This run uses the ASAP7 PDK with modified .lib files. The gates' delay, capacitance and power values were changed, so the results differ from those of the original ASAP7. The other PDK files (.lef, .gds, wire RC) are unchanged.

<file path="config.mk">
export PLATFORM = asap7
export DESIGN_NAME = mac_seq_ctrl
export DESIGN_NICKNAME = d
export VERILOG_FILES = /design/src/rtl/mac_pkg.sv /design/src/rtl/mac_sat_acc.sv /design/src/rtl/mac_seq_ctrl.sv
export SDC_FILE = /design/constraint.sdc
export NUM_CORES = 1
export LEC_CHECK = 0
export ABC_AREA = 1
export CAP_MARGIN = 15
export CORE_UTILIZATION = 55
export CORNER = TC
export CTS_CLUSTER_SIZE = 30
export DETAILED_ROUTE_END_ITERATION = 8
export DONT_BUFFER_PORTS = 1
export PLACE_DENSITY_LB_ADDON = 0.3
export RECOVER_POWER = 100
export SLEW_MARGIN = 20
export SYNTH_ARGS = -nofsm -noshare
export SYNTH_HDL_FRONTEND = slang
export SYNTH_SLANG_ARGS = --single-unit
export TC_NLDM_LIB_FILES = /design/modified/asap7sc7p5t_AO_RVT_TT_nldm_211120.lib /design/modified/asap7sc7p5t_INVBUF_RVT_TT_nldm_220122.lib /design/modified/asap7sc7p5t_OA_RVT_TT_nldm_211120.lib /design/modified/asap7sc7p5t_SIMPLE_RVT_TT_nldm_211120.lib /design/modified/asap7sc7p5t_SEQ_RVT_TT_nldm_220123.lib
</file>
<file path="constraint.sdc">
# times in ps, capacitances in fF
create_clock -name clk -period 560 [get_ports clk]
set_input_delay 0 -clock clk [delete_from_list [all_inputs] [get_ports clk]]
set_output_delay 0 -clock clk [all_outputs]
set_load 2 [all_outputs]
</file>
<file path="src/rtl/mac_pkg.sv">
// rtl/mac_pkg.sv - shared types, widths and saturating add for the MAC sequencer
package mac_pkg;

    localparam int OP_W   = 2;
    localparam int PROD_W = 4;

    typedef enum logic [1:0] {
        IDLE  = 2'd0,
        RUN   = 2'd1,
        DRAIN = 2'd2,
        DONE  = 2'd3
    } state_t;

    // Returns {overflow, saturated sum}; the sum is clamped to 2^acc_w-1.
    function automatic logic [32:0] sat_add(input logic [31:0] acc,
                                            input logic [31:0] prod,
                                            input int unsigned acc_w);
        logic [32:0] raw;
        logic [32:0] max;
        raw = {1'b0, acc} + {1'b0, prod};
        max = (33'd1 << acc_w) - 33'd1;
        if (raw > max) begin
            return {1'b1, max[31:0]};
        end
        return {1'b0, raw[31:0]};
    endfunction

endpackage

</file>
<file path="src/rtl/mac_sat_acc.sv">
// rtl/mac_sat_acc.sv - saturating product accumulator with sticky overflow flag
module mac_sat_acc
    import mac_pkg::*;
#(
    parameter int ACC_W = 10
) (
    input  logic              clk,
    input  logic              rst_n,
    input  logic              clr,
    input  logic              en,
    input  logic [PROD_W-1:0] prod,
    output logic [ACC_W-1:0]  acc,
    output logic              ovf
);

    logic [32:0] sat_r;
    logic        sat_unused;

    assign sat_r      = sat_add(32'(acc), 32'(prod), ACC_W);
    assign sat_unused = |sat_r[31:ACC_W];

    always_ff @(posedge clk or negedge rst_n) begin
        if (!rst_n) begin
            acc <= '0;
            ovf <= 1'b0;
        end else if (clr) begin
            acc <= '0;
            ovf <= 1'b0;
        end else if (en) begin
            acc <= sat_r[ACC_W-1:0];
            if (sat_r[32]) begin
                ovf <= 1'b1;
            end
        end
    end

endmodule

</file>
<file path="src/rtl/mac_seq_ctrl.sv">
// rtl/mac_seq_ctrl.sv - dot-product sequencer time-sharing an external 2x2-bit multiplier
module mac_seq_ctrl
    import mac_pkg::*;
#(
    parameter int LEN_W = 6,
    parameter int ACC_W = 10
) (
    input  logic              clk,
    input  logic              rst_n,
    input  logic              start,
    input  logic [LEN_W-1:0]  len,
    output logic              busy,
    input  logic              in_valid,
    output logic              in_ready,
    input  logic [OP_W-1:0]   in_x,
    input  logic [OP_W-1:0]   in_w,
    output logic [OP_W-1:0]   mult_x,
    output logic [OP_W-1:0]   mult_w,
    input  logic [PROD_W-1:0] mult_y,
    output logic              res_valid,
    input  logic              res_ready,
    output logic [ACC_W-1:0]  res_data,
    output logic              res_ovf
);

    state_t           state;
    state_t           state_nxt;
    logic [LEN_W-1:0] len_q;
    logic [LEN_W-1:0] count;
    logic             pv;
    logic             job_start;
    logic             accept;
    logic             last;
    logic [ACC_W-1:0] acc;
    logic             ovf;

    assign job_start = (state == IDLE) && start;
    assign accept    = in_ready && in_valid;
    assign last      = (count == len_q - LEN_W'(1));

    always_ff @(posedge clk or negedge rst_n) begin
        if (!rst_n) begin
            state <= IDLE;
        end else begin
            state <= state_nxt;
        end
    end

    always_comb begin
        state_nxt = state;
        case (state)
            IDLE:    if (start) state_nxt = (len != '0) ? RUN : DONE;
            RUN:     if (accept && last) state_nxt = DRAIN;
            DRAIN:   state_nxt = DONE;
            DONE:    if (res_ready) state_nxt = IDLE;
            default: state_nxt = IDLE;
        endcase
    end

    always_comb begin
        busy      = 1'b0;
        in_ready  = 1'b0;
        res_valid = 1'b0;
        case (state)
            RUN: begin
                busy     = 1'b1;
                in_ready = 1'b1;
            end
            DRAIN: busy = 1'b1;
            DONE: begin
                busy      = 1'b1;
                res_valid = 1'b1;
            end
            default: ;
        endcase
    end

    // Operand stage: the multiplier result for an accepted pair is summed the cycle after.
    always_ff @(posedge clk or negedge rst_n) begin
        if (!rst_n) begin
            len_q  <= '0;
            count  <= '0;
            mult_x <= '0;
            mult_w <= '0;
            pv     <= 1'b0;
        end else begin
            pv <= accept;
            if (job_start) begin
                len_q <= len;
                count <= '0;
            end
            if (accept) begin
                mult_x <= in_x;
                mult_w <= in_w;
                count  <= count + LEN_W'(1);
            end
        end
    end

    mac_sat_acc #(
        .ACC_W (ACC_W)
    ) u_acc (
        .clk   (clk),
        .rst_n (rst_n),
        .clr   (job_start),
        .en    (pv),
        .prod  (mult_y),
        .acc   (acc),
        .ovf   (ovf)
    );

    assign res_data = acc;
    assign res_ovf  = ovf;

endmodule

</file>
<file path="asap7_excerpts/config.mk">
# Excerpt of asap7/config.mk
# A value set with ?= is a default, which the design's own settings replace.
export DONT_USE_CELLS          = *x1p*_ASAP7* *xp*_ASAP7*
export DONT_USE_CELLS          += SDF* ICG*
export IO_PLACER_H             ?= M4
export IO_PLACER_V             ?= M5
export MIN_ROUTING_LAYER       ?= M2
export MIN_CLK_ROUTING_LAYER   ?= M4
export MAX_ROUTING_LAYER       ?= M7
</file>
<file path="asap7_excerpts/tech.lef">
# Excerpt of asap7/lef/asap7_tech_1x_201209.lef
LAYER M1
  TYPE ROUTING ;
  DIRECTION VERTICAL ;
  PITCH 0.036 ;
  WIDTH 0.018 ;
END M1
LAYER M2
  TYPE ROUTING ;
  DIRECTION HORIZONTAL ;
  WIDTH 0.018 ;
  PITCH 0.045 0.036 ;
END M2
LAYER M3
  TYPE ROUTING ;
  DIRECTION VERTICAL ;
  PITCH 0.036 ;
  WIDTH 0.018 ;
END M3
LAYER M4
  TYPE ROUTING ;
  DIRECTION HORIZONTAL ;
  PITCH 0.048 ;
  WIDTH 0.024 ;
END M4
LAYER M5
  TYPE ROUTING ;
  DIRECTION VERTICAL ;
  PITCH 0.048 ;
  WIDTH 0.024 ;
END M5
LAYER M6
  TYPE ROUTING ;
  DIRECTION HORIZONTAL ;
  PITCH 0.064 ;
  WIDTH 0.032 ;
END M6
LAYER M7
  TYPE ROUTING ;
  DIRECTION VERTICAL ;
  PITCH 0.064 ;
  WIDTH 0.032 ;
  TYPE ROUTING ;
  DIRECTION VERTICAL ;
END M7
# Excerpt of asap7/lef/asap7sc7p5t_28_R_1x_220121a.lef
SITE asap7sc7p5t
  CLASS CORE ;
  SIZE 0.054 BY 0.270 ;
END asap7sc7p5t
</file>
<file path="asap7_excerpts/setRC.tcl">
# Excerpt of asap7/setRC.tcl
# kohm/um and fF/um, for estimates until the routed wires are extracted.
set_layer_rc -layer M2 -resistance 4.62311E-02 -capacitance 1.84542E-01
set_layer_rc -layer M3 -resistance 3.63251E-02 -capacitance 1.53955E-01
set_layer_rc -layer M4 -resistance 2.03083E-02 -capacitance 1.89434E-01
set_layer_rc -layer M5 -resistance 1.93005E-02 -capacitance 1.71593E-01
set_layer_rc -layer M6 -resistance 1.18619E-02 -capacitance 1.76146E-01
set_layer_rc -layer M7 -resistance 1.25311E-02 -capacitance 1.47030E-01
set_wire_rc -signal -resistance 3.23151E-02 -capacitance 1.73323E-01
set_wire_rc -clock -resistance 5.13971E-02 -capacitance 1.44549E-01
</file>
<file path="asap7_excerpts/modified/cells.lib">
/* Modified .lib (not the original ASAP7 values) */
/* An excerpt, not the whole library; the values are the modified ones that the flow read. It holds,
   for a selection of cell families, the type with the most total area after synthesis (run 1). Some
   cells of the worst setup path after synthesis (run 1) are included. Some of that path's arcs have
   their delay table, with only the index points near the path's slews and loads. Where several
   tables fit an arc's edges, the slowest sets its delay; tables that set no delay on this path are
   left out. The other tables are samples, cut to their first index points. Units and nominal
   conditions, the same in each file, are given once. Other cells, attributes and tables are
   omitted. */
/* /design/modified/asap7sc7p5t_AO_RVT_TT_nldm_211120.lib (modified) */
library (asap7sc7p5t_AO_RVT_TT_nldm_211120) {
  delay_model : table_lookup;
  capacitive_load_unit (1,ff);
  leakage_power_unit : "1pW";
  time_unit : "1ps";
  voltage_unit : "1V";
  nom_voltage : 0.7;
  lu_table_template (delay_template_7x7_x1) {
    variable_1 : input_net_transition;
    variable_2 : total_output_net_capacitance;
  }
  cell (AO21x2_ASAP7_75t_R) {
    area : 0.10206;
    pin (Y) {
      direction : output;
      function : "(A1 * A2) + (B)";
      max_capacitance : 92.16;
      timing () {
        related_pin : "B";
        timing_sense : positive_unate;
        timing_type : combinational;
        when : "(!A1 * A2)";
        cell_rise (delay_template_7x7_x1) {
          index_1 ("10, 20");
          index_2 ("1.44, 2.88");
          values ( \
            "16.924, 20.1195", \
            "20.0719, 23.2419" \
          );
        }
      }
    }
    pin (A1) {
      direction : input;
      capacitance : 0.378311;
    }
    pin (A2) {
      direction : input;
      capacitance : 0.388824;
    }
    pin (B) {
      direction : input;
      capacitance : 0.389263;
    }
  }
  cell (AOI21x1_ASAP7_75t_R) {
    area : 0.11664;
    leakage_power () {
      value : 271.692;
    }
    pin (Y) {
      direction : output;
      function : "(!A1 * !B) + (!A2 * !B)";
      max_capacitance : 23.04;
    }
    pin (A1) {
      direction : input;
      capacitance : 0.756514;
    }
    pin (A2) {
      direction : input;
      capacitance : 0.655037;
    }
    pin (B) {
      direction : input;
      capacitance : 0.771372;
    }
  }
}
/* /design/modified/asap7sc7p5t_INVBUF_RVT_TT_nldm_220122.lib (modified) */
library (asap7sc7p5t_INVBUF_RVT_TT_nldm_211120) {
  lu_table_template (delay_template_7x7_x1) {
    variable_1 : input_net_transition;
    variable_2 : total_output_net_capacitance;
  }
  power_lut_template (power_template_7x7_x1) {
    variable_1 : input_transition_time;
    variable_2 : total_output_net_capacitance;
  }
  cell (BUFx2_ASAP7_75t_R) {
    area : 0.0729;
    leakage_power () {
      value : 249.66;
    }
    pin (Y) {
      direction : output;
      function : "A";
      max_capacitance : 92.16;
    }
    pin (A) {
      direction : input;
      capacitance : 0.470166;
    }
  }
  cell (BUFx6f_ASAP7_75t_R) {
    area : 0.1458;
    pin (Y) {
      direction : output;
      function : "A";
      max_capacitance : 184.32;
      timing () {
        related_pin : "A";
        timing_sense : positive_unate;
        timing_type : combinational;
        cell_rise (delay_template_7x7_x1) {
          index_1 ("10, 20");
          index_2 ("2.88, 5.76");
          values ( \
            "23.8089, 27.3128", \
            "28.602, 32.0917" \
          );
        }
      }
    }
    pin (A) {
      direction : input;
      capacitance : 1.05853;
    }
  }
  cell (INVx1_ASAP7_75t_R) {
    area : 0.04374;
    leakage_power () {
      value : 140.687;
    }
    pin (Y) {
      direction : output;
      function : "!A";
      max_capacitance : 46.08;
      timing () {
        related_pin : "A";
        timing_sense : negative_unate;
        timing_type : combinational;
        cell_fall (delay_template_7x7_x1) {
          index_1 ("5, 10, 20");
          index_2 ("0.72, 1.44, 2.88");
          values ( \
            "6.06523, 8.48018, 13.2089", \
            "7.79015, 10.2612, 14.9852", \
            "10.2072, 13.508, 18.5857" \
          );
        }
      }
      internal_power () {
        related_pin : "A";
        rise_power (power_template_7x7_x1) {
          index_1 ("5, 10");
          index_2 ("0.72, 1.44");
          values ( \
            "0.210326, 0.21583", \
            "0.20109, 0.206282" \
          );
        }
      }
    }
    pin (A) {
      direction : input;
      capacitance : 0.508341;
    }
  }
}
/* /design/modified/asap7sc7p5t_OA_RVT_TT_nldm_211120.lib (modified) */
library (asap7sc7p5t_OA_RVT_TT_nldm_211120) {
  lu_table_template (delay_template_7x7_x1) {
    variable_1 : input_net_transition;
    variable_2 : total_output_net_capacitance;
  }
  cell (OA21x2_ASAP7_75t_R) {
    area : 0.10206;
    leakage_power () {
      value : 446.333;
    }
    pin (Y) {
      direction : output;
      function : "(A1 * B) + (A2 * B)";
      max_capacitance : 92.16;
      timing () {
        related_pin : "A1";
        timing_sense : positive_unate;
        timing_type : combinational;
        cell_rise (delay_template_7x7_x1) {
          index_1 ("5, 10");
          index_2 ("1.44, 2.88, 5.76");
          values ( \
            "26.9247, 31.6323, 39.803", \
            "28.866, 33.5704, 41.7311" \
          );
        }
      }
    }
    pin (A1) {
      direction : input;
      capacitance : 0.454841;
    }
    pin (A2) {
      direction : input;
      capacitance : 0.479611;
    }
    pin (B) {
      direction : input;
      capacitance : 0.469576;
    }
  }
}
/* /design/modified/asap7sc7p5t_SIMPLE_RVT_TT_nldm_211120.lib (modified) */
library (asap7sc7p5t_SIMPLE_RVT_TT_nldm_211120) {
  lu_table_template (delay_template_7x7_x1) {
    variable_1 : input_net_transition;
    variable_2 : total_output_net_capacitance;
  }
  power_lut_template (power_template_7x7_x1) {
    variable_1 : input_transition_time;
    variable_2 : total_output_net_capacitance;
  }
  cell (AND3x1_ASAP7_75t_R) {
    area : 0.08748;
    leakage_power () {
      value : 168.269;
    }
    pin (Y) {
      direction : output;
      function : "(A * B * C)";
      max_capacitance : 46.08;
      timing () {
        related_pin : "C";
        timing_sense : positive_unate;
        timing_type : combinational;
        cell_rise (delay_template_7x7_x1) {
          index_1 ("40, 80, 160");
          index_2 ("0.72, 1.44");
          values ( \
            "31.5421, 35.7104", \
            "36.3866, 40.6423", \
            "43.2491, 47.7273" \
          );
        }
      }
    }
    pin (A) {
      direction : input;
      capacitance : 0.460009;
    }
    pin (B) {
      direction : input;
      capacitance : 0.431352;
    }
    pin (C) {
      direction : input;
      capacitance : 0.430786;
    }
  }
  cell (FAx1_ASAP7_75t_R) {
    area : 0.20412;
    leakage_power () {
      value : 466.816;
    }
    pin (CON) {
      direction : output;
      function : "(!A * !B) + (!A * !CI) + (!B * !CI)";
      max_capacitance : 46.08;
      timing () {
        related_pin : "CI";
        timing_sense : negative_unate;
        timing_type : combinational;
        when : "(!A * B)";
        cell_rise (delay_template_7x7_x1) {
          index_1 ("10, 20, 40");
          index_2 ("0.72, 1.44, 2.88");
          values ( \
            "20.0723, 25.8776, 37.3081", \
            "23.0903, 28.9828, 40.3977", \
            "29.4827, 35.5839, 47.0042" \
          );
        }
      }
    }
    pin (SN) {
      direction : output;
      function : "(A * B * !CI) + (A * !B * CI) + (!A * B * CI) + (!A * !B * !CI)";
      max_capacitance : 46.08;
    }
    pin (A) {
      direction : input;
      capacitance : 1.47984;
    }
    pin (B) {
      direction : input;
      capacitance : 1.61734;
    }
    pin (CI) {
      direction : input;
      capacitance : 1.21051;
    }
  }
  cell (NAND2x1_ASAP7_75t_R) {
    area : 0.08748;
    leakage_power () {
      value : 131.379;
    }
    pin (Y) {
      direction : output;
      function : "(!A) + (!B)";
      max_capacitance : 46.08;
      timing () {
        related_pin : "B";
        timing_sense : negative_unate;
        timing_type : combinational;
        cell_fall (delay_template_7x7_x1) {
          index_1 ("10, 20, 40, 80");
          index_2 ("1.44, 2.88");
          values ( \
            "9.86352, 13.8379", \
            "12.5844, 17.0359", \
            "16.2232, 22.2404", \
            "20.5324, 28.8196" \
          );
        }
      }
      internal_power () {
        related_pin : "B";
        rise_power (power_template_7x7_x1) {
          index_1 ("5, 10, 20");
          index_2 ("0.72, 1.44, 2.88");
          values ( \
            "0.190017, 0.197576, 0.203698", \
            "0.182542, 0.188464, 0.195314", \
            "0.175147, 0.179653, 0.186478" \
          );
        }
      }
    }
    pin (A) {
      direction : input;
      capacitance : 0.891165;
    }
    pin (B) {
      direction : input;
      capacitance : 0.891298;
    }
  }
  cell (NOR2x1_ASAP7_75t_R) {
    area : 0.08748;
    leakage_power () {
      value : 138.686;
    }
    pin (Y) {
      direction : output;
      function : "(!A * !B)";
      max_capacitance : 46.08;
      timing () {
        related_pin : "A";
        timing_sense : negative_unate;
        timing_type : combinational;
        cell_rise (delay_template_7x7_x1) {
          index_1 ("5, 10");
          index_2 ("0.72, 1.44, 2.88");
          values ( \
            "13.7693, 17.9317, 26.1318", \
            "16, 20.1953, 28.438" \
          );
        }
      }
    }
    pin (A) {
      direction : input;
      capacitance : 0.871183;
    }
    pin (B) {
      direction : input;
      capacitance : 0.884947;
    }
  }
  cell (OR3x1_ASAP7_75t_R) {
    area : 0.08748;
    leakage_power () {
      value : 222.27;
    }
    pin (Y) {
      direction : output;
      function : "(A) + (B) + (C)";
      max_capacitance : 46.08;
    }
    pin (A) {
      direction : input;
      capacitance : 0.526443;
    }
    pin (B) {
      direction : input;
      capacitance : 0.492225;
    }
    pin (C) {
      direction : input;
      capacitance : 0.49248;
    }
  }
  cell (OR3x2_ASAP7_75t_R) {
    area : 0.10206;
    pin (Y) {
      direction : output;
      function : "(A) + (B) + (C)";
      max_capacitance : 92.16;
      timing () {
        related_pin : "A";
        timing_sense : positive_unate;
        timing_type : combinational;
        cell_fall (delay_template_7x7_x1) {
          index_1 ("10, 20");
          index_2 ("2.88, 5.76");
          values ( \
            "36.3939, 42.7513", \
            "38.8816, 45.2432" \
          );
        }
      }
    }
    pin (A) {
      direction : input;
      capacitance : 0.526399;
    }
    pin (B) {
      direction : input;
      capacitance : 0.49049;
    }
    pin (C) {
      direction : input;
      capacitance : 0.516618;
    }
  }
  cell (TIEHIx1_ASAP7_75t_R) {
    area : 0.04374;
    leakage_power () {
      value : 1.56953;
    }
    pin (H) {
      direction : output;
      function : "1";
    }
  }
  cell (XOR2x2_ASAP7_75t_R) {
    area : 0.16038;
    leakage_power () {
      value : 586.273;
    }
    pin (Y) {
      direction : output;
      function : "(A * !B) + (!A * B)";
      max_capacitance : 92.16;
      timing () {
        related_pin : "A";
        timing_sense : positive_unate;
        timing_type : combinational;
        when : "!B";
        cell_rise (delay_template_7x7_x1) {
          index_1 ("5, 10");
          index_2 ("1.44, 2.88");
          values ( \
            "25.533, 29.8633", \
            "26.8701, 31.1975" \
          );
        }
      }
    }
    pin (A) {
      direction : input;
      capacitance : 0.95767;
    }
    pin (B) {
      direction : input;
      capacitance : 1.01091;
    }
  }
}
/* /design/modified/asap7sc7p5t_SEQ_RVT_TT_nldm_220123.lib (modified) */
library (asap7sc7p5t_SEQ_RVT_TT_nldm_220123) {
  lu_table_template (delay_template_7x7) {
    variable_1 : input_net_transition;
    variable_2 : total_output_net_capacitance;
  }
  power_lut_template (passive_power_template_7x1) {
    variable_1 : input_transition_time;
  }
  cell (DFFASRHQNx1_ASAP7_75t_R) {
    area : 0.37908;
    leakage_power () {
      value : 779.099;
    }
    pin (QN) {
      direction : output;
      function : "IQN";
      max_capacitance : 46.08;
      timing () {
        related_pin : "CLK";
        timing_sense : non_unate;
        timing_type : rising_edge;
        cell_fall (delay_template_7x7) {
          index_1 ("5, 10");
          index_2 ("1.44, 2.88, 5.76");
          values ( \
            "76.1542, 88.0531, 105.645", \
            "78.4138, 90.3185, 107.911" \
          );
        }
      }
    }
    pin (CLK) {
      direction : input;
      capacitance : 0.379577;
      internal_power () {
        when : "(!D * !RESETN * !SETN * !QN)";
        rise_power (passive_power_template_7x1) {
          index_1 ("5, 10, 20");
          values ( \
            "0.320417, 0.31693, 0.311074" \
          );
        }
      }
    }
    pin (D) {
      direction : input;
      capacitance : 0.460577;
    }
    pin (RESETN) {
      direction : input;
      capacitance : 0.606628;
    }
    pin (SETN) {
      direction : input;
      capacitance : 0.885149;
    }
    ff (IQN,IQNN) {
      clear : "!SETN";
      clocked_on : "CLK";
      next_state : "!D";
      preset : "!RESETN";
    }
  }
}
</file>
The following results are with the modified .lib, not the original.
Word level (Yosys, flattened, before mapping)
Cells that the tools add are included.

word-level totals
  register bits = 30
  latch bits = 0
  bits in writable memories = 0
  memory bits (read-only) = 0
  bits of input ports = 19
  logic and storage cells = 48
  memories kept = 0

cells by class
  add/sub/neg operators = 3
  multiply operators = 0
  divide/modulo/power cells = 0
  $lt $le $gt $ge = 1
  equality and inequality tests = 7
  shifts and indexed selects = 0
  mux-type cells = 18
  bitwise logic cells = 0
  reductions and logical operators = 11

operators by type and width
  kind                  number
  $mux 33               2
  $gt 33x10->1 const B  1
  $mux 10               2
  $mux 6                2
  $add 10x4->11         1
  $mux 2                4
  $pmux 2 s4            1
  $mux 1                7
  $add 6x1->6 const B   1
  $eq 6x6->1            1
  $ne 2x2->1 const B    3
  $reduce_bool 2->1     3
  $reduce_bool 6->1     1
  $sub 6x1->6 const B   1
  $eq 2x2->1 const B    2
  $logic_and 1x1->1     3
  $reduce_and 3->1      1
  $reduce_or 3->1       1
  $eq 2x1->1 const B    1
  $logic_not 2->1       1
  $reduce_and 2->1      1

Longest topological paths before layout
Gate-level depths: netlist (run 1).

  depth after elaboration = 7
  depth in mapped cells = 11
  depth with buffers taken out = 11

Hierarchy
Synthesis (run 1) repeated with hierarchy kept, for this count alone.

unflattened totals
  cells, all modules = 256
  area, all modules = 32.003 µm²

modules (own cells, without submodules)
  module        instances  cells an instance  area each (µm²)  sequential area each (µm²)
  mac_seq_ctrl  1          146                18.896           7.203
  mac_sat_acc   1          110                13.107           4.170

Worst setup path before layout (run 1)
No wires, ideal clock.

  kind = register to register
  from = register u_acc.acc[0]
  to = register u_acc.ovf
  arrival time = 305.6 ps
  data required time = 535.6 ps
  path slack = 230.0 ps
  stages on the path, launching flop included = 12
  path buffers = 1
  period minus slack after synthesis = 330.0 ps
  cells stage by stage = DFFASRHQNx1 INVx1 NAND2x1 FAx1 AND3x1 INVx1 AOI21x1 NAND3x1 OR3x2 INVx4 AO21x2 BUFx6f

between the ends
  word-level cells in the longest chain between the ends = 6

RTL lines
  what                         line               source
  from (decl)                  mac_sat_acc.sv:12  output logic [ACC_W-1:0] acc,
  from (signal assigned)       mac_sat_acc.sv:30  acc <= sat_r[ACC_W-1:0];
  $add 10x4->11                mac_pkg.sv:20      raw = {1'b0, acc} + {1'b0, prod};
  $gt 33x10->1                 mac_pkg.sv:22      if (raw > max) begin
  $mux 1                       mac_pkg.sv:22
  $mux 33                      mac_pkg.sv:25      return {1'b0, raw[31:0]};
  $reduce_bool 2->1 (no line)  --
  $reduce_and 2->1 (no line)   --
  to (signal assigned)         mac_sat_acc.sv:25  ovf <= 1'b0;
  to (signal assigned)         mac_sat_acc.sv:28  ovf <= 1'b0;
  to (signal assigned)         mac_sat_acc.sv:32  ovf <= 1'b1;
  to (decl)                    mac_sat_acc.sv:13  output logic ovf

No other way between the ends.
A chain may end at the register's enable or synchronous reset.

Worst setup path after layout (run 1)
  from = register state[0]
  to = register state[1]

between the ends
  word-level cells in the longest chain between the ends = 6

RTL lines
  what                        line                source
  from (decl)                 mac_seq_ctrl.sv:26  state_t state;
  from (signal assigned)      mac_seq_ctrl.sv:45  state <= state_nxt;
  $eq 2x1->1                  mac_seq_ctrl.sv:64  case (state)
  $mux 1                      mac_seq_ctrl.sv:64
  named net in_ready          mac_seq_ctrl.sv:14  output logic in_ready,
  $logic_and 1x1->1           mac_seq_ctrl.sv:38  assign accept = in_ready && in_valid;
  named net accept            mac_seq_ctrl.sv:32  logic accept;
  $logic_and 1x1->1           mac_seq_ctrl.sv:53  RUN: if (accept && last) state_nxt = DRAIN;
  $ne 2x2->1 (no line)        --
  $reduce_and 3->1 (no line)  --

The timed path passes the listed nets, and every way through them passes these cells.

Cells and area after synthesis (run 1), for the excerpt's cell types
instances and area
  library cell                   number  total area (µm²)
  DFFASRHQNx1                    30      11.372
  NAND2x1                        31      2.712
  INVx1                          46      2.012
  AOI21x1                        16      1.866
  BUFx2                          17      1.239
  AND3x1                         14      1.225
  BUFx6f                         5       0.729
  NOR2x1                         8       0.700
  OA21x2                         6       0.612
  OR3x1                          7       0.612
  AO21x2                         5       0.510
  XOR2x2                         3       0.481
  FAx1                           1       0.204
  OR3x2                          1       0.102
  TIEHIx1                        1       0.044
  types not in the excerpt (16)  63      7.086
  total                          254     31.507

Worst setup path after synthesis (run 1), arc by arc
No wires, ideal clock.

start of the path
  kind = register to register
  clock arrival at the launching flip-flop = 0.0 ps

arc by arc
  library cell  timing arc  edges         input transition (ps)  fanout  load (fF)  cell delay (ps)  output arrival (ps)
  DFFASRHQNx1   CLK -> QN   rise -> fall  0.0                    3       1.46       74.1             74.1
  INVx1         A -> Y      fall -> rise  36.6                   2       2.89       27.3             101.4
  NAND2x1       B -> Y      rise -> fall  33.5                   2       1.60       15.6             117.1
  FAx1          CI -> CON   fall -> rise  18.4                   2       0.94       24.4             141.5
  AND3x1        C -> Y      rise -> rise  44.8                   1       0.51       30.9             172.4
  INVx1         A -> Y      rise -> fall  12.7                   2       1.07       9.7              182.1
  AOI21x1       A2 -> Y     fall -> rise  10.6                   4       2.84       19.5             201.6
  NAND3x1       A -> Y      rise -> fall  30.9                   2       0.99       12.6             214.2
  OR3x2         A -> Y      fall -> fall  16.0                   4       4.56       41.6             255.8
  INVx4         A -> Y      fall -> rise  24.3                   6       2.69       11.8             267.6
  AO21x2        B -> Y      rise -> rise  12.8                   1       1.06       17.0             284.6
  BUFx6f        A -> Y      rise -> rise  10.4                   1       0.46       21.1             305.6

at the end point
  arrival time = 305.6 ps
  data required time = 535.6 ps
  path slack = 230.0 ps

The following results are with the modified .lib, not the original.
==> results_dict.tcl, run 1 <==
set metrics [dict create \
    drv_cap 0 \
    synth_compound_area_share_pct 19.3 \
    path_class "flop to flop" \
    required_ps 619 \
    tightest_slew_ps 162 \
    dp_hpwl_um 410 \
    finalWeightedCongestion 0.548 \
    nets 357 \
    rows 27 \
    io_buffers 0 \
    fmax_mhz 2320 \
    grt_pass1_wl_um 1010 \
    tns_ps 0 \
    post_cts_resized 0 \
    finalMaxSlewViolations 0 \
    initial_core_util_pct 57.6 \
    setup_viol 0 \
    n_fill_cell 299 \
    num_vias 2322 \
    yosysMostFrequentCell "INVx1" \
    hold_class "primary input to flop" \
    cp-start-kind "flop" \
    clock-skew-final_ps 7.74 \
    holdBufCountCts 67 \
    routed_wl_um 603 \
    cts_buffer_depth 2 \
    yosys_warnings 1 \
    slowest_delay_ps 110 \
    post_synth.cell_area_avg_um2 0.124 \
    ff2ff_setup_slack_ps 128 \
    cts_setup_buffers 0 \
    synthAdderAreaFrac_pct 0.648 \
    core_um2 54.7 \
    synth_seq_area_share_pct 36.1 \
    cts_made_buffers 5 \
    drive_gt1_share_pct 30.5 \
    root_buffer "BUFx2" \
    critPathArrivalTime_ps 491 \
    drt_pass1_iterations 4 \
    cp_slowest_cell "DFFASRHQNx1" \
    powerDensity_nw_per_um2 9410 \
    synthesis.area_um2 31.5 \
    fin_crit_sh_pct 77.1 \
    end_kind "flop" \
    async_flop_share_pct 100 \
    crit_fanout 8 \
    synth_top_area_share_pct 36.1 \
    synth-simple-area-share_pct 27.4 \
    synth_seq_cells 30 \
    pin_count 37 \
    area.growth.synth_to_final_pct 19.3 \
    overflow 0 \
    reg2regPathDepth 13 \
    path_cells "INVx1 > NAND2x1 > INVx1 > NAND2x1 > INVx1 > NAND3x1 > AOI211x1 > NAND2x1 > AOI21x1 > AOI21x1 > BUFx2 > INVx1 > BUFx2" \
    viasPerCell 5.92 \
    ant_nets 0 \
    drc 0 \
    antenna_cells 0 \
    final_util_pct 68.7 \
    die-area_um2 91.5 \
    hold_depth 7 \
    htreeDepth 2 \
    netlist_top_cells_area "DFFASRHQNx1, NAND2x1, INVx1" \
    grt_pass1_vias 2242 \
    ys_types 31 \
    wire_per_inst_um 1.54 \
    synth-xor-area-share_pct 1.53 \
    synth_ff_type "DFFASRHQNx1" \
    yosys-top-cells-count "INVx1, NAND2x1, DFFASRHQNx1, BUFx2, AOI21x1" \
    cellLeakagePower_nw 53.8 \
    slew_headroom_pct 49.3 \
    die_h_um 9.57 \
    hold_viol_final 0 \
    synth_cells 254 \
    clk_pin_slew_ps 43 \
    rsz0062_at_grt "false" \
    crit_path_frequent_cell "INVx1" \
    clk_latency_ps 75 \
    initialDrtViolationCount 53 \
    synth_comb_area_leader "simple AND/OR/NAND/NOR gates" \
    grt_max_degree 31 \
    fin_crit_ps 432 \
    netlist.top_cell.by_area "DFFASRHQNx1" \
    cts_sinks 30 \
    status "complete, no violations" \
    irDropWorstVdd_uv 2060 \
    grt_usage_pct 8.71 \
    die_x_um 9.57 \
    cts_tree "done" \
]
==> flip-flops by register name, summed over array words and instances, names as in the netlist <==
signal / cells
pv: 1
mult_w: 2
u_acc.ovf: 1
state: 2
count: 6
len_q: 6
u_acc.acc: 10
mult_x: 2
==> final cells by class <==
cell class	instances	area (um2)	area share (%)
flip-flops and latches	30	11.4	30.3
clock buffers	6	0.437	1.16
well taps	54	1.57	4.19
inverters	55	2.41	6.40
tie cells	30	1.31	3.49
clock inverters	2	0.160	0.427
repair buffers	70	5.10	13.6
multi-input cells	145	15.2	40.5
==> layout by cell type (no fill, tap or decap), types with 5 or more instances in the layout <==
cell,instances
BUFx2,76
INVx1,55
NAND2x1,33
DFFASRHQNx1,30
TIEHIx1,30
AOI21x1,16
AO21x1,15
AND3x1,14
NAND3x1,10
NOR2x1,8
OR3x1,8
OA21x2,6
AND2x2,6
AO21x2,5
==> worst max-delay path, delay by kind of cell (launching register included) <==
kind / cells / cell delay, ps
flip-flops: 1 / 110
buffers and inverters: 6 / 174
AO/OA/AOI/OAI: 3 / 48
AND/OR/NAND/NOR: 4 / 82
==> cells by family after synthesis <==
logic type / Yosys count
adder cells (fa/ha/maj): 1
AO/OA/AOI/OAI: 55
AND/OR/NAND/NOR: 86
XOR/XNOR: 3
other: 1
flip-flops: 30
buffers and inverters: 78
==> final timing paths <==
kind	start	end
worst max-delay path	state[0]	state[1]
max in group asynchronous	rst_n	u_acc.acc[6]
worst min register to register	count[4]	count[4]
worst min-delay path	mult_y[1]	u_acc.acc[3]
min in group asynchronous	rst_n	u_acc.acc[1]
worst max register to register	state[0]	state[1]
==> per-stage QoR <==
| step | setup WS, ps | hold WS, ps | power (mW) | area [um2] | instances |
|---|---|---|---|---|---|
| after floorplan | 230 | -27.7 | 0.291 | 32.8 | 283 |
| after global placement | 231 | -27.5 | 0.282 | 32.3 | 314 |
| after detailed placement | 227 | -27.5 | 0.283 | 32.3 | 314 |
| after CTS | 163 | 0.652 | 0.356 | 37.8 | 389 |
| after global routing | 114 | 1.95 | 0.368 | 37.6 | 392 |
| final | 128 | 1.39 | 0.354 | 37.6 | 392 |
==> report_power, final <==
| part | internal (mW) | leakage (nW) | switching (mW) | total, mW |
|---|---|---|---|---|
| clock network | 0.0157 | 1.24 | 0.0202 | 0.0359 |
| registers | 0.0936 | 12.7 | 0.0223 | 0.116 |
| logic | 0.108 | 39.8 | 0.0937 | 0.202 |
| total | 0.217 | 53.8 | 0.136 | 0.354 |
==> routing by layer <==
| metal | part of all wire [%] | vias up | wire length, um | track usage [%] |
|---|---|---|---|---|
| M3 | 48 | 157 | 287 | 17.6 |
| M7 | 0 | - | 0 | 0 |
| M5 | 4.6 | 0 | 28 | 2.88 |
| M4 | 12 | 27 | 71 | 3.17 |
| M6 | 0 | 0 | 0 | 0 |
| M1 | - | 922 | - | - |
| M2 | 36 | 1216 | 215 | 18.9 |
(Power assumes the default switching activity.)
==> run 2: changes to the inputs <==
clock period = 390 ps   (was 560 ps; I/O delays follow)
The following results are with the modified .lib, not the original.
==> run 2 against run 1 <==
Net effect: worst hold slack better by 3.1 ps; die area stayed put; non-clock buffer count is 3 lower; utilization is 0.48 points higher; power is 49% higher; sequential share of layout area is 0.21 points lower; cell area is 0.70% higher; sequential power is 44% higher; via count is 1.6% lower; critical endpoint is now u_acc.ovf; largest cell class unchanged.
==> results_dict.tcl, run 2 (synthesized netlist as in run 1, its figures left out) <==
set metrics [dict create \
    routed_wl_um 588 \
    fin_crit_sh_pct 94.4 \
    grt.m3_usage_pct 17.3 \
    busiest_layer "M2" \
    root_buffer "BUFx2" \
    p_sw_share_pct 37.2 \
    htreeDepth 2 \
    finalPower_mw 0.528 \
    cts_buffer_depth 2 \
    required_ps 442 \
    critPathArrivalTime_ps 420 \
    ant_nets 0 \
    hold_viol_final 0 \
    die_h_um 9.57 \
    clk_latency_ps 72 \
    pwr-share-seq_pct 31.6 \
    fmax_mhz 2720 \
    grt_pass1_vias 2252 \
    grt_usage_pct 8.65 \
    antenna_cells 0 \
    dp.cells 314 \
    overflow 0 \
    num_vias 2285 \
    grt_max_degree 31 \
    core_um2 54.7 \
    stdcell_area_um2 37.8 \
    powerDensity_nw_per_um2 13900 \
    layout_commonest_cell "BUFx2" \
    slowest_delay_ps 92 \
    reg_top3 "u_acc.acc: 10 flops, count: 6 flops, len_q: 6 flops" \
    clk_pin_slew_ps 40 \
    drive_gt1_share_pct 31.9 \
    setup_viol 0 \
    path_cells "INVx1 > NAND2x1 > FAx1 > AND3x1 > INVx1 > AOI21x1 > NAND3x1 > OR3x1 > INVx4 > AO21x2 > BUFx2" \
    fin_hold_ws_ps 4.51 \
    initialDrtViolationCount 55 \
    hold_class "primary input to flop" \
    power.switching_mw 0.196 \
    viasPerCell 5.87 \
    nets 354 \
    wire_per_inst_um 1.51 \
    multiInputGateArea_um2 15.3 \
    fin_crit_ps 368 \
    cp-start-kind "flop" \
    grt_pass1_wl_um 988 \
    clockPowerShare_pct 13.2 \
    fin_ws_ps 21.7 \
    die_x_um 9.57 \
    drv_cap 0 \
    path_class "flop to flop" \
    fin_cells 389 \
    largest_register_ffs 10 \
    final_util_pct 69.2 \
    clock-skew-final_ps 6.04 \
    cts_made_buffers 5 \
    top_register "u_acc.acc" \
    final_cell_mix "BUFx2, INVx1, NAND2x1, DFFASRHQNx1, TIEHIx1" \
    end_kind "flop" \
    drc 0 \
    io_buffers 0 \
    drt_pass1_iterations 4 \
    tightest_slew_ps 157 \
    initial_core_util_pct 57.6 \
    rows 27 \
    intPower_mw 0.331 \
    n_fill_cell 286 \
    tns_ps 0 \
    rsz0062_at_grt "false" \
    finalWeightedCongestion 0.554 \
    irDropWorstVdd_uv 3130 \
    dp_hpwl_um 407 \
    cts_tree "done" \
    power_frac_comb_pct 55.3 \
    seq_area_um2 11.4 \
    place_ws_ps 60.4 \
    grtUsagem2_pct 19.2 \
    pin_count 37 \
    status "complete, no violations" \
    die-area_um2 91.5 \
    area.growth.synth_to_final_pct 20.1 \
    crit_fanout 6 \
    dpl-instance-area_um2 32.3 \
    cts_sinks 30 \
    m4_usage_pct 3.22 \
    cp_slowest_cell "DFFASRHQNx1" \
    ff2ff_setup_slack_ps 22 \
    crit_path_frequent_cell "INVx1" \
    finalMaxSlewViolations 0 \
    cellLeakagePower_nw 55.0 \
    slew_headroom_pct 50.9 \
]
[run 2: cell count changes in the layout (fill, tap and decap cells not counted), sizes merged]
| cell | previous run | this run |
|---|---|---|
| INV | 57 | 56 |
| BUF | 76 | 74 |
[run 2: cell type report]
| class | instances | area share (%) |
|---|---|---|
| clock buffers | 7 | 1.96 |
| clock inverters | 1 | 0.231 |
| inverters | 55 | 6.70 |
| multi-input cells | 145 | 40.5 |
| flip-flops and latches | 30 | 30.0 |
| well taps | 54 | 4.16 |
| tie cells | 30 | 3.47 |
| repair buffers | 67 | 12.9 |
[run 2: routing by layer]
layer	vias to the layer above	wire length [um]
M6	0	0
M7	-	0
M4	27	73
M5	0	23
M3	143	287
M1	916	-
M2	1199	204
[run 2: path summary, 6_finish.rpt]
check	start	to	cells after the start
max in group asynchronous	rst_n	count[3]	4
worst min register to register	count[4]	count[4]	1
worst min-delay path	mult_y[1]	u_acc.acc[3]	7
worst max register to register	u_acc.acc[0]	u_acc.ovf	11
worst max-delay path	u_acc.acc[0]	u_acc.ovf	11
min in group asynchronous	rst_n	u_acc.acc[5]	4
[run 2: worst max-delay path, delay by kind of cell (launching register included)]
kind / cells / cell delay, ps
adder cells (fa/ha/maj): 1 / 27
AO/OA/AOI/OAI: 2 / 39
flip-flops: 1 / 92
AND/OR/NAND/NOR: 4 / 107
buffers and inverters: 4 / 81
[run 2: power by group through the flow]
stage | sequential [mW] | combinational (mW) | clock [mW]
final | 0.167 | 0.292 | 0.0694
after global routing | 0.169 | 0.306 | 0.0730
after CTS | 0.167 | 0.291 | 0.0707
after detailed placement | 0.171 | 0.236 | 0
after global placement | 0.170 | 0.235 | 0
after floorplan | 0.166 | 0.252 | 0
[run 2: timing repair]
action / CTS / global route
setup buffers: 0 / 0
hold buffers: 67 / 1
endpoints found under the hold margin: 60 / 1
gates resized for setup: 0 / 1
endpoints found under the setup margin: 0 / 1
